## src/rtl/minterm_table_eval.sv

```systemverilog
// minterm_table_eval: runtime-programmable sum-of-minterms evaluator with a
// one-cycle streaming evaluation path and an exhaustive count/compare sweep.
module minterm_table_eval #(
    parameter int N_IN  = 5,
    parameter int N_OUT = 3,
    parameter int CMP_A = 0,
    parameter int CMP_B = 1
) (
    input  logic                                        clk,
    input  logic                                        rst,
    input  logic                                        cfg_we,
    input  logic [((N_OUT > 1) ? $clog2(N_OUT) : 1)-1:0] cfg_sel,
    input  logic [N_IN-1:0]                             cfg_idx,
    input  logic                                        cfg_on,
    input  logic                                        cfg_dc,
    input  logic                                        dc_pol,
    input  logic                                        in_valid,
    input  logic [N_IN-1:0]                             in_vec,
    output logic                                        in_ready,
    output logic                                        out_valid,
    output logic [N_OUT-1:0]                            out_vec,
    input  logic                                        sweep_start,
    output logic                                        busy,
    output logic                                        done,
    output logic [N_OUT*(N_IN+1)-1:0]                   sweep_cnt,
    output logic                                        mismatch
);

    localparam int SEL_W = (N_OUT > 1) ? $clog2(N_OUT) : 1;
    localparam int DEPTH = 1 << N_IN;
    localparam int CW    = N_IN + 1;

    localparam logic [1:0] S_IDLE  = 2'd0;
    localparam logic [1:0] S_SWEEP = 2'd1;
    localparam logic [1:0] S_DONE  = 2'd2;

    logic [1:0]           r_state;
    logic [DEPTH-1:0]     r_on [N_OUT];
    logic [DEPTH-1:0]     r_dc [N_OUT];
    logic [N_IN-1:0]      r_idx;
    logic                 r_out_valid;
    logic [N_OUT-1:0]     r_out_vec;
    logic [N_OUT*CW-1:0]  r_cnt;
    logic                 r_mismatch;

    logic                 w_idle;
    logic                 w_accept;
    logic [N_OUT-1:0]     w_res_eval;
    logic [N_OUT-1:0]     w_res_sweep;
    logic                 w_cmp_diff;

    // DC entries take priority over ON and are replaced by the policy bit.
    function automatic logic f_resolve(input logic on_bit, input logic dc_bit, input logic pol);
        f_resolve = dc_bit ? pol : on_bit;
    endfunction

    assign w_idle   = (r_state == S_IDLE);
    assign w_accept = in_valid && w_idle;

    // Resolved function values for the eval vector and the sweep index, plus care-point compare.
    always_comb begin
        w_res_eval  = '0;
        w_res_sweep = '0;
        for (int j = 0; j < N_OUT; j++) begin
            w_res_eval[j]  = f_resolve(r_on[j][in_vec], r_dc[j][in_vec], dc_pol);
            w_res_sweep[j] = f_resolve(r_on[j][r_idx], r_dc[j][r_idx], dc_pol);
        end
        w_cmp_diff = !r_dc[CMP_A][r_idx] && !r_dc[CMP_B][r_idx] &&
                     (r_on[CMP_A][r_idx] != r_on[CMP_B][r_idx]);
    end

    // ON/DC tables; writes only land while idle so a sweep sees a frozen table.
    always_ff @(posedge clk or posedge rst) begin
        if (rst) begin
            for (int j = 0; j < N_OUT; j++) begin
                r_on[j] <= '0;
                r_dc[j] <= '0;
            end
        end else if (cfg_we && w_idle) begin
            for (int j = 0; j < N_OUT; j++) begin
                if (cfg_sel == SEL_W'(j)) begin
                    r_on[j][cfg_idx] <= cfg_on;
                    r_dc[j][cfg_idx] <= cfg_dc;
                end
            end
        end
    end

    // Sweep FSM: walks every minterm once, accumulating counts and the sticky mismatch.
    always_ff @(posedge clk or posedge rst) begin
        if (rst) begin
            r_state    <= S_IDLE;
            r_idx      <= '0;
            r_cnt      <= '0;
            r_mismatch <= 1'b0;
        end else begin
            case (r_state)
                S_IDLE: begin
                    if (sweep_start) begin
                        r_state    <= S_SWEEP;
                        r_idx      <= '0;
                        r_cnt      <= '0;
                        r_mismatch <= 1'b0;
                    end
                end
                S_SWEEP: begin
                    for (int j = 0; j < N_OUT; j++) begin
                        r_cnt[j*CW +: CW] <= r_cnt[j*CW +: CW] + CW'(w_res_sweep[j]);
                    end
                    if (w_cmp_diff) begin
                        r_mismatch <= 1'b1;
                    end
                    if (r_idx == {N_IN{1'b1}}) begin
                        r_state <= S_DONE;
                    end else begin
                        r_idx <= r_idx + N_IN'(1);
                    end
                end
                S_DONE: begin
                    r_state <= S_IDLE;
                end
                default: begin
                    r_state <= S_IDLE;
                end
            endcase
        end
    end

    // Streaming evaluation result, one cycle after acceptance; value holds between pulses.
    always_ff @(posedge clk or posedge rst) begin
        if (rst) begin
            r_out_valid <= 1'b0;
            r_out_vec   <= '0;
        end else begin
            r_out_valid <= w_accept;
            if (w_accept) begin
                r_out_vec <= w_res_eval;
            end
        end
    end

    assign in_ready  = w_idle;
    assign out_valid = r_out_valid;
    assign out_vec   = r_out_vec;
    assign busy      = (r_state == S_SWEEP);
    assign done      = (r_state == S_DONE);
    assign sweep_cnt = r_cnt;
    assign mismatch  = r_mismatch;

endmodule

```

## config.mk

```make
export PLATFORM = ihp-sg13g2
export DESIGN_NAME = minterm_table_eval
export DESIGN_NICKNAME = d
export VERILOG_FILES = /design/src/rtl/minterm_table_eval.sv
export SDC_FILE = /design/constraint.sdc
export NUM_CORES = 1
export LEC_CHECK = 0
export BUFFER_PORTS_ARGS = -buffer_cell sg13g2_buf_2
export CAP_MARGIN = 20
export CORE_ASPECT_RATIO = 0.7
export CORE_MARGIN = 22
export CORE_UTILIZATION = 35
export CTS_BUF_LIST = sg13g2_buf_4 sg13g2_buf_8
export DETAILED_ROUTE_END_ITERATION = 8
export REMOVE_ABC_BUFFERS = 1
export SLEW_MARGIN = 10
export SYNTH_ARGS = -nofsm -noshare
export SYNTH_HDL_FRONTEND = slang
export SYNTH_SLANG_ARGS = --single-unit
```

## constraint.sdc

```tcl
create_clock -name clk -period 6.7 [get_ports clk]
set_input_delay 0.335 -clock clk [delete_from_list [all_inputs] [get_ports clk]]
set_output_delay 0.335 -clock clk [all_outputs]
set_load 0.02 [all_outputs]
```

==> results of run 1 <==
-- cell usage in the layout (no fill, tap or decap) --
cell        n
and2_1      8
nor3_1      9
buf_8      33
nor2b_1     6
nand2b_1   18
inv_2       1
buf_1     121
or2_1       4
a21oi_1    15
or4_1       1
nor3_2      1
a22oi_1     2
mux2_2      4
nand3_1    14
nor4_1      7
nor4_2      1
and2_2      1
nor2_1     71
nand2_1   106
nand4_1     4
mux2_1    212
buf_2      45
nand3b_1    2
dfrbpq_1  222
a221oi_1    1
a21o_1     10
and4_1      2
xnor2_1     1
nor2_2      1
mux4_1    111
o21ai_1    28
inv_1      16
and3_1      4
-- metal layers --
| metal | share of wire | GRT usage | up-vias | wire, um |
|---|---|---|---|---|
| Metal1 | - | - | 4066 | - |
| Metal4 | 0.013 | 0 | 0 | 623 |
| Metal3 | 0.56 | 0.139 | 73 | 26700 |
| Metal5 | 0 | 0 | - | 0 |
| Metal2 | 0.42 | 0.129 | 3852 | 20100 |
-- cells by family after synthesis --
family	count (synthesis)
AOI/OAI and AO/OA	56
xor gates and xnor gates	1
buffers and inverters	102
DFF	222
muxes	327
and+or+nand+nor	260
-- per-stage QoR --
stage	setup WS (ns)	utilization	hold slack, ns	area [um2]	total power, W
after floorplan	2.40	-	0.308	21800	0.00264
after global placement	4.04	0.358	0.300	23100	0.00275
after detailed placement	4.01	0.358	0.302	23100	0.00275
after CTS	4.05	0.370	0.276	23900	0.00344
after global routing	3.89	0.370	0.278	23900	0.00353
final	4.02	0.370	0.303	23900	0.00345
-- worst min path at each step --
stage	cells past startpoint	end
CTS	2	r_on[20]
global route	2	r_on[20]
global placement	2	r_idx[3]
finish	2	r_on[20]
detailed placement	2	r_idx[3]
floorplan	1	r_dc[75]
-- state kept, by name, indices dropped and copies added (netlist names) --
name	cells
mismatch	1
out_valid	1
out_vec	3
r_dc	96
r_idx	5
r_on	96
r_state	2
sweep_cnt	18
-- area by class of cell --
| type | count | area [um2] |
|---|---|---|
| Clock buffer | 33 | 778 |
| Sequential cell | 222 | 10900 |
| Fill cell | 3863 | 40600 |
| Inverter | 15 | 83.5 |
| Timing Repair Buffer | 166 | 1290 |
| Multi-Input combinational cell | 644 | 10800 |
| Clock inverter | 2 | 10.9 |
-- where the power goes --
part	internal, W	total, W	switching (W)
clock network	0.000364	0.000704	0.000337
registers	0.00189	0.00194	0.0000509
logic	0.000478	0.000803	0.000325
total	0.00273	0.00345	0.000713
==> summary.md, run 1 <==
| Metric | Value |
|---|---|
| Status | finished clean |
| Drt drc | 0 |
| Site Rows | 56 |
| Crit end category | flop |
| Mapped Cells | 968 |
| Area of the core | roughly 65000 um2 |
| Fin cells | approximately 1100 |
| Port buffer count | between 40 and 50 |
| Data arrival time of the critical path | 2.84 ns |
| Family with the most delay on the worst path | multiplexers |
| Top cell type's share of synthesized area | 0.478 |
| Leakage Power | 2680 nW |
| Crit start category | flop |
| Vias | 7991 |
| Post-synthesis xor/xnor area fraction | 0.000637 |
| Placed Cells | between 1000 and 1500 |
| Post-CTS sizing | 0 |
| Final WL | 47.4 mm |
| Die area | approximately 90000 um2 |
| TritonCTS clock tree | done |
| Average size of a mapped cell | around 24 um2 |
| CP Capture Point | sweep_cnt[5] |
| Sequential share of the synthesized area | 0.478 |
| Number of I/O pins | 46 |
| RSZ-0062 raised after global routing | false |
| DIE WIDTH | 349 um |
| Detail Route Antenna Nets | 0 |
| DR WL/cell | about 44 um |
| Initial Util | 0.353 |
| Critical path's most frequent cell | buf_1 |
| Diodes inserted | 0 |
| H-Tree Depth | 2 |
| Netlist Area Pre-Place | 22800 um2 |
| Worst Tran Pin Value | 0.497 ns |
| First-pass GRT wire length | between 60 and 70 mm |
| Vias in the first global route | around 9000 |
| Final setup TNS | 0 ns |
| Number of tapcells | 0 |
| Fin nets | ~1100 |
| Register-to-Register Path Depth | 10 |
| Maximum VDD drop | between 1.5 and 2 mV |
| CTS root buf | buf_8 |
| Max Cap Viol | 0 |
| Most numerous cell in the Yosys netlist | dfrbpq_1 |
| Setup bufs post-CTS | 0 |
| Largest cells by area after synthesis | dfrbpq_1 48%, mux4_1 19%, mux2_1 17% |
| Final min period | between 2 and 3 ns |
| Grt ovf | 0 |
| Worst Min Path Start | cfg_on |
| CP Class | reg -> reg |
| PwrDens | between 100 and 150 nW/um2 |
| First drt pass iteration count | 4 |
| Synth area leader | dfrbpq_1 |
| Initial antenna violation count | 0 |
| Max frequency | ~370 MHz |
| Share of cells above drive strength 1 | 0.0804 |
| Largest net degree at the start of global routing | 9 |
| # clock sinks | around 220 |
| Initial drt markers | around 300 |
| Reg2reg start | r_idx[1] |
| Number of setup violations in the final report | 0 |
| Capturing point of the worst reg2reg path | sweep_cnt[5] |
| Hold crit path type | in -> reg |
| Crit-path cells | buf_1 -> buf_1 -> buf_1 -> mux4_1 -> mux4_1 -> mux2_2 -> mux2_2 -> and2_2 -> nand4_1 -> mux2_1 |
| Simple-Gate Fraction of Synth Area | 0.0931 |
| Post-DP HPWL | 38.1 mm |
| Global placer's final weighted congestion | approximately 0.48 |
| Area growth, synth to finish | 4.84% |
| Max clock buf depth | 3 |
| CP startpoint | r_idx[1] |
| DR vias/cell | around 7.4 |
| Post-CTS Hold Buffers | 0 |
| CP Depth | 10 |
| Critical Path Max Stage Delay | between 0.4 and 0.5 ns |
| DIE HEIGHT | approximately 260 um |
| Required time worst endpoint | approximately 6.9 ns |
| Clock Pin Slew Worst Setup and Hold Paths | 0.04 ns |
| Insertion delay to the later sink of the worst-skew pair | approximately 0.28 ns |
| Post-synth top cells | 222 x dfrbpq_1, 212 x mux2_1, 111 x mux4_1 |
| Max FO, Critical Path | 8 |
| Count of final hold-check violations | 0 |
| WP buf/inv | 3 |
| Fin crit share | 0.400 |
| GRT Overall Usage | 0.0676 |
| Final Max Slew Viols | 0 |
| Post-synthesis mux area share | 0.358 |
| Largest family of logic cells by synthesized area | multiplexers |
| Worst slew margin | 0.802 |
| Clock buffer count from CTS | 33 |
| R2R Setup Slk | approximately 4.0 ns |
| Max-fanout violation count | 0 |
| Synth cell types | 35 |
| Synth Warn # | 1 |
| Final Skew | between 0.015 and 0.02 ns |
| Worst path slowest cell | buf_1 |
| Number of synthesized register bits | between 200 and 250 |
| Compound-cell area share of the yosys netlist | 0.0243 |
| Synth Flop Type | dfrbpq_1 |
Note: power is estimated with default switching activity, not from simulation.
==> run 2, diff against run 1 <==
- clock period: 6.7 -> 2.8 ns (I/O delays scaled with it)
==> summary.md, run 2 (synthesis gave the netlist of run 1 again) <==
| Metric | Value |
|---|---|
| Status | finished clean (unchanged) |
| Data arrival time of the critical path | 2.38 ns (was 2.84 ns) |
| Post-place instance area | 23200 um2 (was 23100 um2) |
| Worst path slowest cell | dfrbpq_1 (was buf_1) |
| Number of fill cells | 3891 (was 3863) |
| Share of cells above drive strength 1 | 0.0974 (was 0.0804) |
| Final Skew | 0.00812 ns (was 0.0154 ns) |
| Max clock buf depth | 3 (unchanged) |
| Final WL | 47.4 mm (about the same) |
| # clock sinks | 222 (unchanged) |
| Number of tapcells | 0 (unchanged) |
| Required time worst endpoint | 2.97 ns (was 6.86 ns) |
| Diodes inserted | 0 (unchanged) |
| TritonCTS clock tree | done (unchanged) |
| Die area | 89800 um2 (unchanged) |
| Max Cap Viol | 0 (unchanged) |
| Crit-path cells | buf_4 -> buf_2 -> mux4_1 -> mux4_1 -> mux2_1 -> mux2_2 -> buf_1 -> and2_1 -> nand4_1 -> mux2_1 (was buf_1 -> buf_1 -> buf_1 -> mux4_1 -> mux4_1 -> mux2_2 -> mux2_2 -> and2_2 -> nand4_1 -> mux2_1) |
| Port buffer count | 45 (unchanged) |
| Post-DP HPWL | 38.1 mm (about the same) |
| GRT Overall Usage | 0.0688 (was 0.0676) |
| Most common cell after layout, fill and taps aside | dfrbpq_1 (unchanged) |
| First drt pass iteration count | 4 (unchanged) |
| CP Depth | 10 (unchanged) |
| Max frequency | 451 MHz (was 373 MHz) |
| Setup bufs post-CTS | 0 (unchanged) |
| Worst Tran Pin Value | 0.421 ns (was 0.497 ns) |
| Area growth, synth to finish | 5.26% (was 4.84%) |
| Largest net degree at the start of global routing | 9 (unchanged) |
| Hold path depth | 2 (unchanged) |
| Fin cells | 1088 (was 1082) |
| Family with the most delay on the worst path | multiplexers (unchanged) |
| Fin crit share | 0.792 (was 0.400) |
| Initial drt markers | 256 (was 299) |
| Final setup TNS | 0 ns (unchanged) |
| Reg2reg start | r_idx[1] (unchanged) |
| Site Rows | 56 (unchanged) |
| Vias | 8093 (was 7991) |
| Fin nets | 1108 (was 1102) |
| Hold crit path type | in -> reg (unchanged) |
| First-pass GRT wire length | 70.5 mm (was 69.5 mm) |
| Final min period | 2.22 ns (was 2.68 ns) |
| Worst slew margin | 0.832 (was 0.802) |
| Grt ovf | 0 (unchanged) |
| Finished Cell Area | 24000 um2 (was 23900 um2) |
| CTS root buf | buf_8 (unchanged) |
| Global placer's final weighted congestion | 0.484 (was 0.480) |
| Critical Path Max Stage Delay | 0.34 ns (was 0.41 ns) |
| DR vias/cell | 7.44 (was 7.39) |
| Final core utilization | 0.372 (was 0.370) |
| H-Tree Depth | 2 (unchanged) |
| RSZ-0062 raised after global routing | false (unchanged) |
| R2R Setup Slk | 0.58 ns (was 4.02 ns) |
| Number of setup violations in the final report | 0 (unchanged) |
| DIE WIDTH | 349 um (unchanged) |
| Maximum VDD drop | 7.02 mV (was 1.78 mV) |
| DR WL/cell | 43.5 um (was 43.8 um) |
| Post-CTS sizing | 0 (unchanged) |
| Vias in the first global route | 9013 (was 8982) |
| Clock buffer count from CTS | 33 (unchanged) |
| CP Class | reg -> reg (unchanged) |
| Detail Route Antenna Nets | 0 (unchanged) |
| Capturing point of the worst reg2reg path | sweep_cnt[11] (was sweep_cnt[5]) |
| Initial antenna violation count | 0 (unchanged) |
| Max-fanout violation count | 0 (unchanged) |
| Placed Cells | 1053 (was 1047) |
| CP startpoint | r_idx[1] (unchanged) |
| Crit end category | flop (unchanged) |
| Worst Min Path Start | cfg_on (unchanged) |
| Drt drc | 0 (unchanged) |
| WP buf/inv | 3 (unchanged) |
| Max FO, Critical Path | 8 (unchanged) |
| Final Max Slew Viols | 0 (unchanged) |
| Most frequent cells in the layout | 222 x dfrbpq_1, 212 x mux2_1, 111 x mux4_1, 108 x buf_1, 106 x nand2_1 (was 222 x dfrbpq_1, 212 x mux2_1, 121 x buf_1, 111 x mux4_1, 106 x nand2_1) |
| Crit start category | flop (unchanged) |
| Number of I/O pins | 46 (unchanged) |
| Initial Util | 0.353 (unchanged) |
| Post-CTS Hold Buffers | 0 (unchanged) |
| Area of the core | 64500 um2 (unchanged) |
| DIE HEIGHT | 257 um (unchanged) |
| Clock Pin Slew Worst Setup and Hold Paths | 0.03 ns (was 0.04 ns) |
| Insertion delay to the later sink of the worst-skew pair | 0.29 ns (was 0.28 ns) |
| Leakage Power | 2670 nW (was 2680 nW) |
| CP Capture Point | sweep_cnt[11] (was sweep_cnt[5]) |
| Register-to-Register Path Depth | 10 (unchanged) |
| Count of final hold-check violations | 0 (unchanged) |
| PwrDens | 344 nW/um2 (was 144 nW/um2) |
-- run 2: cell count changes in the layout (fill, tap and decap cells not counted), sizes merged --
cell / before / now
buf: 199 / 205
-- run 2: layer usage --
layer / track usage / vias to the layer above / wire (um)
Metal1: - / 4089 / -
Metal2: 0.135 / 3915 / 20600
Metal3: 0.138 / 89 / 26100
Metal4: 0.000814 / 0 / 677
Metal5: 0 / - / 0
-- run 2: cell type report --
type                    count  area [um2]  share of cell area
flip-flops and latches    222       10900               0.454
clock inverters             2        10.9            0.000454
repair buffers            172        1380              0.0576
clock buffers              33         778              0.0325
multi-input cells         644       10800               0.452
inverters                  15        83.5             0.00348
-- run 2: through the flow --
step | hold slack, ns | worst slack (ns) | total power [W]
6_report | 0.124 | 0.582 | 0.00825
5_1_grt | 0.106 | 0.460 | 0.00848
4_1_cts | 0.109 | 0.585 | 0.00824
3_5_place_dp | 0.276 | 0.598 | 0.00662
3_3_place_gp | 0.273 | 0.638 | 0.00660
2_1_floorplan | 0.269 | -1.31 | 0.00631
-- run 2: worst min path at each step --
stage | slack [ns] | endpoint
finish | 0.12 | r_on[49]
global route | 0.11 | r_on[49]
CTS | 0.11 | r_on[49]
detailed placement | 0.28 | out_vec[0]
global placement | 0.27 | out_vec[0]
floorplan | 0.27 | r_dc[75]
-- run 2: report_power, final --
group          switching [W]  internal [W]
registers           0.000124       0.00452
clock network       0.000790      0.000871
logic               0.000793       0.00115
==> run 3, diff against run 2 <==
- clock period: 2.8 -> 2.3 ns (I/O delays scaled with it)
==> summary.md, run 3 (synthesis gave the netlist of run 1 again) <==
| Metric | Value |
|---|---|
| Initial drt markers | 296 (was 256) |
| Hold crit path type | in -> reg (unchanged) |
| Hold path depth | 2 (unchanged) |
| CP Capture Point | sweep_cnt[5] (was sweep_cnt[11]) |
| Global placer's final weighted congestion | 0.487 (was 0.484) |
| Max-fanout violation count | 0 (unchanged) |
| Post-DP HPWL | 37.9 mm (was 38.1 mm) |
| First drt pass iteration count | 4 (unchanged) |
| Final WL | 47.5 mm (was 47.4 mm) |
| Max clock buf depth | 3 (unchanged) |
| RSZ-0062 raised after global routing | false (unchanged) |
| Post-CTS sizing | 0 (unchanged) |
| Number of tapcells | 0 (unchanged) |
| Fin crit share | 0.959 (was 0.792) |
| Vias in the first global route | 8971 (was 9013) |
| Post-CTS Hold Buffers | 0 (unchanged) |
| Site Rows | 56 (unchanged) |
| Post-place instance area | 23300 um2 (was 23200 um2) |
| Most frequent cells in the layout | 222 x dfrbpq_1, 212 x mux2_1, 111 x mux4_1, 106 x nand2_1, 101 x buf_1 (was 222 x dfrbpq_1, 212 x mux2_1, 111 x mux4_1, 108 x buf_1, 106 x nand2_1) |
| PwrDens | 420 nW/um2 (was 344 nW/um2) |
| Placed Cells | 1056 (was 1053) |
| Register-to-Register Path Depth | 8 (was 10) |
| CP startpoint | r_idx[1] (unchanged) |
| Die area | 89800 um2 (unchanged) |
| Max frequency | 453 MHz (was 451 MHz) |
| Vias | 8061 (was 8093) |
| Detail Route Antenna Nets | 0 (unchanged) |
| H-Tree Depth | 2 (unchanged) |
| Number of setup violations in the final report | 0 (unchanged) |
| Port buffer count | 45 (unchanged) |
| DIE WIDTH | 349 um (unchanged) |
| Largest net degree at the start of global routing | 9 (unchanged) |
| Initial antenna violation count | 0 (unchanged) |
| Setup bufs post-CTS | 0 (unchanged) |
| Number of fill cells | 3873 (was 3891) |
| Grt ovf | 0 (unchanged) |
| DR WL/cell | 43.6 um (was 43.5 um) |
| Max Cap Viol | 0 (unchanged) |
| DR WL Metal4 | 572 um (was 677 um) |
| Final core utilization | 0.373 (was 0.372) |
| Insertion delay to the later sink of the worst-skew pair | 0.28 ns (was 0.29 ns) |
| Worst slew margin | 0.819 (was 0.832) |
| Drt drc | 0 (unchanged) |
| Finished Cell Area | 24100 um2 (was 24000 um2) |
| Clock buffer count from CTS | 33 (unchanged) |
| Number of I/O pins | 46 (unchanged) |
| Final Skew | 0.0125 ns (was 0.00812 ns) |
| Fin cells | 1090 (was 1088) |
| CP Class | reg -> reg (unchanged) |
| DIE HEIGHT | 257 um (unchanged) |
| Data arrival time of the critical path | 2.36 ns (was 2.38 ns) |
| Worst Tran Pin Value | 0.454 ns (was 0.421 ns) |
| Reg2reg start | r_idx[1] (unchanged) |
| GRT Overall Usage | 0.0684 (was 0.0688) |
| Final min period | 2.21 ns (was 2.22 ns) |
| TritonCTS clock tree | done (unchanged) |
| First-pass GRT wire length | 69.7 mm (was 70.5 mm) |
| Required time worst endpoint | 2.46 ns (was 2.97 ns) |
| R2R Setup Slk | 0.09 ns (was 0.58 ns) |
| Final Max Slew Viols | 0 (unchanged) |
| Status | finished clean (unchanged) |
| Initial Util | 0.353 (unchanged) |
| Leakage Power | 2660 nW (was 2670 nW) |
| Maximum VDD drop | 8.23 mV (was 7.02 mV) |
| WL Metal3 | 26.0 mm (was 26.1 mm) |
| Most common cell after layout, fill and taps aside | dfrbpq_1 (unchanged) |
| Clock Pin Slew Worst Setup and Hold Paths | 0.04 ns (was 0.03 ns) |
| WL Metal2 | 20.7 mm (was 20.6 mm) |
| Crit start category | flop (unchanged) |
| Crit end category | flop (unchanged) |
| Fin nets | 1111 (was 1108) |
| Area of the core | 64500 um2 (unchanged) |
| # clock sinks | 222 (unchanged) |
| Capturing point of the worst reg2reg path | sweep_cnt[5] (was sweep_cnt[11]) |
| Area growth, synth to finish | 5.74% (was 5.26%) |
| CTS root buf | buf_8 (unchanged) |
| Share of cells above drive strength 1 | 0.107 (was 0.0974) |
| DR vias/cell | 7.40 (was 7.44) |
| Max FO, Critical Path | 8 (unchanged) |
| Diodes inserted | 0 (unchanged) |
| Count of final hold-check violations | 0 (unchanged) |
run 3: changes by cell type in the layout (fill, tap and decap cells not counted), sizes merged:
cell  previous run  this run
inv             17        16
buf            205       208
run 3: worst max-delay path, stage by stage (launching register included):
cell and delay, ns:
dfrbpq_1 0.41, buf_2 0.29, mux4_1 0.28, mux4_1 0.24
mux2_2 0.17, mux2_2 0.22, and2_2 0.15, nand4_1 0.15
mux2_1 0.16
run 3: area by class of cell:
type                            instances  area, um2  share of cell area
Multi-Input combinational cell        644      10800               0.450
Inverter                               15       83.5             0.00347
Sequential cell                       222      10900               0.452
Clock buffer                           33        778              0.0323
Clock inverter                          1       7.26            0.000301
Timing Repair Buffer                  175       1500              0.0621
run 3: power breakdown:
group | total (W) | internal, W | switching, W
clock network | 0.00204 | 0.00106 | 0.000977
registers | 0.00567 | 0.00550 | 0.000173
logic | 0.00240 | 0.00145 | 0.000948
run 3: worst min path at each step:
stage | startpoint | to | slack, ns
finish | cfg_on | r_on[17] | 0.12
global route | cfg_on | r_on[19] | 0.10
CTS | cfg_on | r_on[19] | 0.1
detailed placement | out_vec[1] | out_vec[1] | 0.28
global placement | out_vec[0] | out_vec[0] | 0.28
floorplan | cfg_dc | r_dc[75] | 0.24
run 3: metal layers:
layer,vias to the layer above,global-route usage,part of all wire
Metal1,4084,-,-
Metal2,3883,0.135,0.44
Metal3,88,0.136,0.55
Metal4,6,0.000575,0.012
Metal5,-,0.00129,0.0046
run 3: through the flow:
| stage | power [W] | hold WS (ns) | setup TNS (ns) | setup WS (ns) |
|---|---|---|---|---|
| 2_1_floorplan | 0.00768 | 0.244 | -404.12 | -1.78 |
| 3_3_place_gp | 0.00808 | 0.277 | 0 | 0.176 |
| 3_5_place_dp | 0.00810 | 0.278 | 0 | 0.144 |
| 4_1_cts | 0.0101 | 0.0956 | 0 | 0.100 |
| 5_1_grt | 0.0104 | 0.101 | 0 | 0.0180 |
| 6_report | 0.0101 | 0.124 | 0 | 0.0938 |
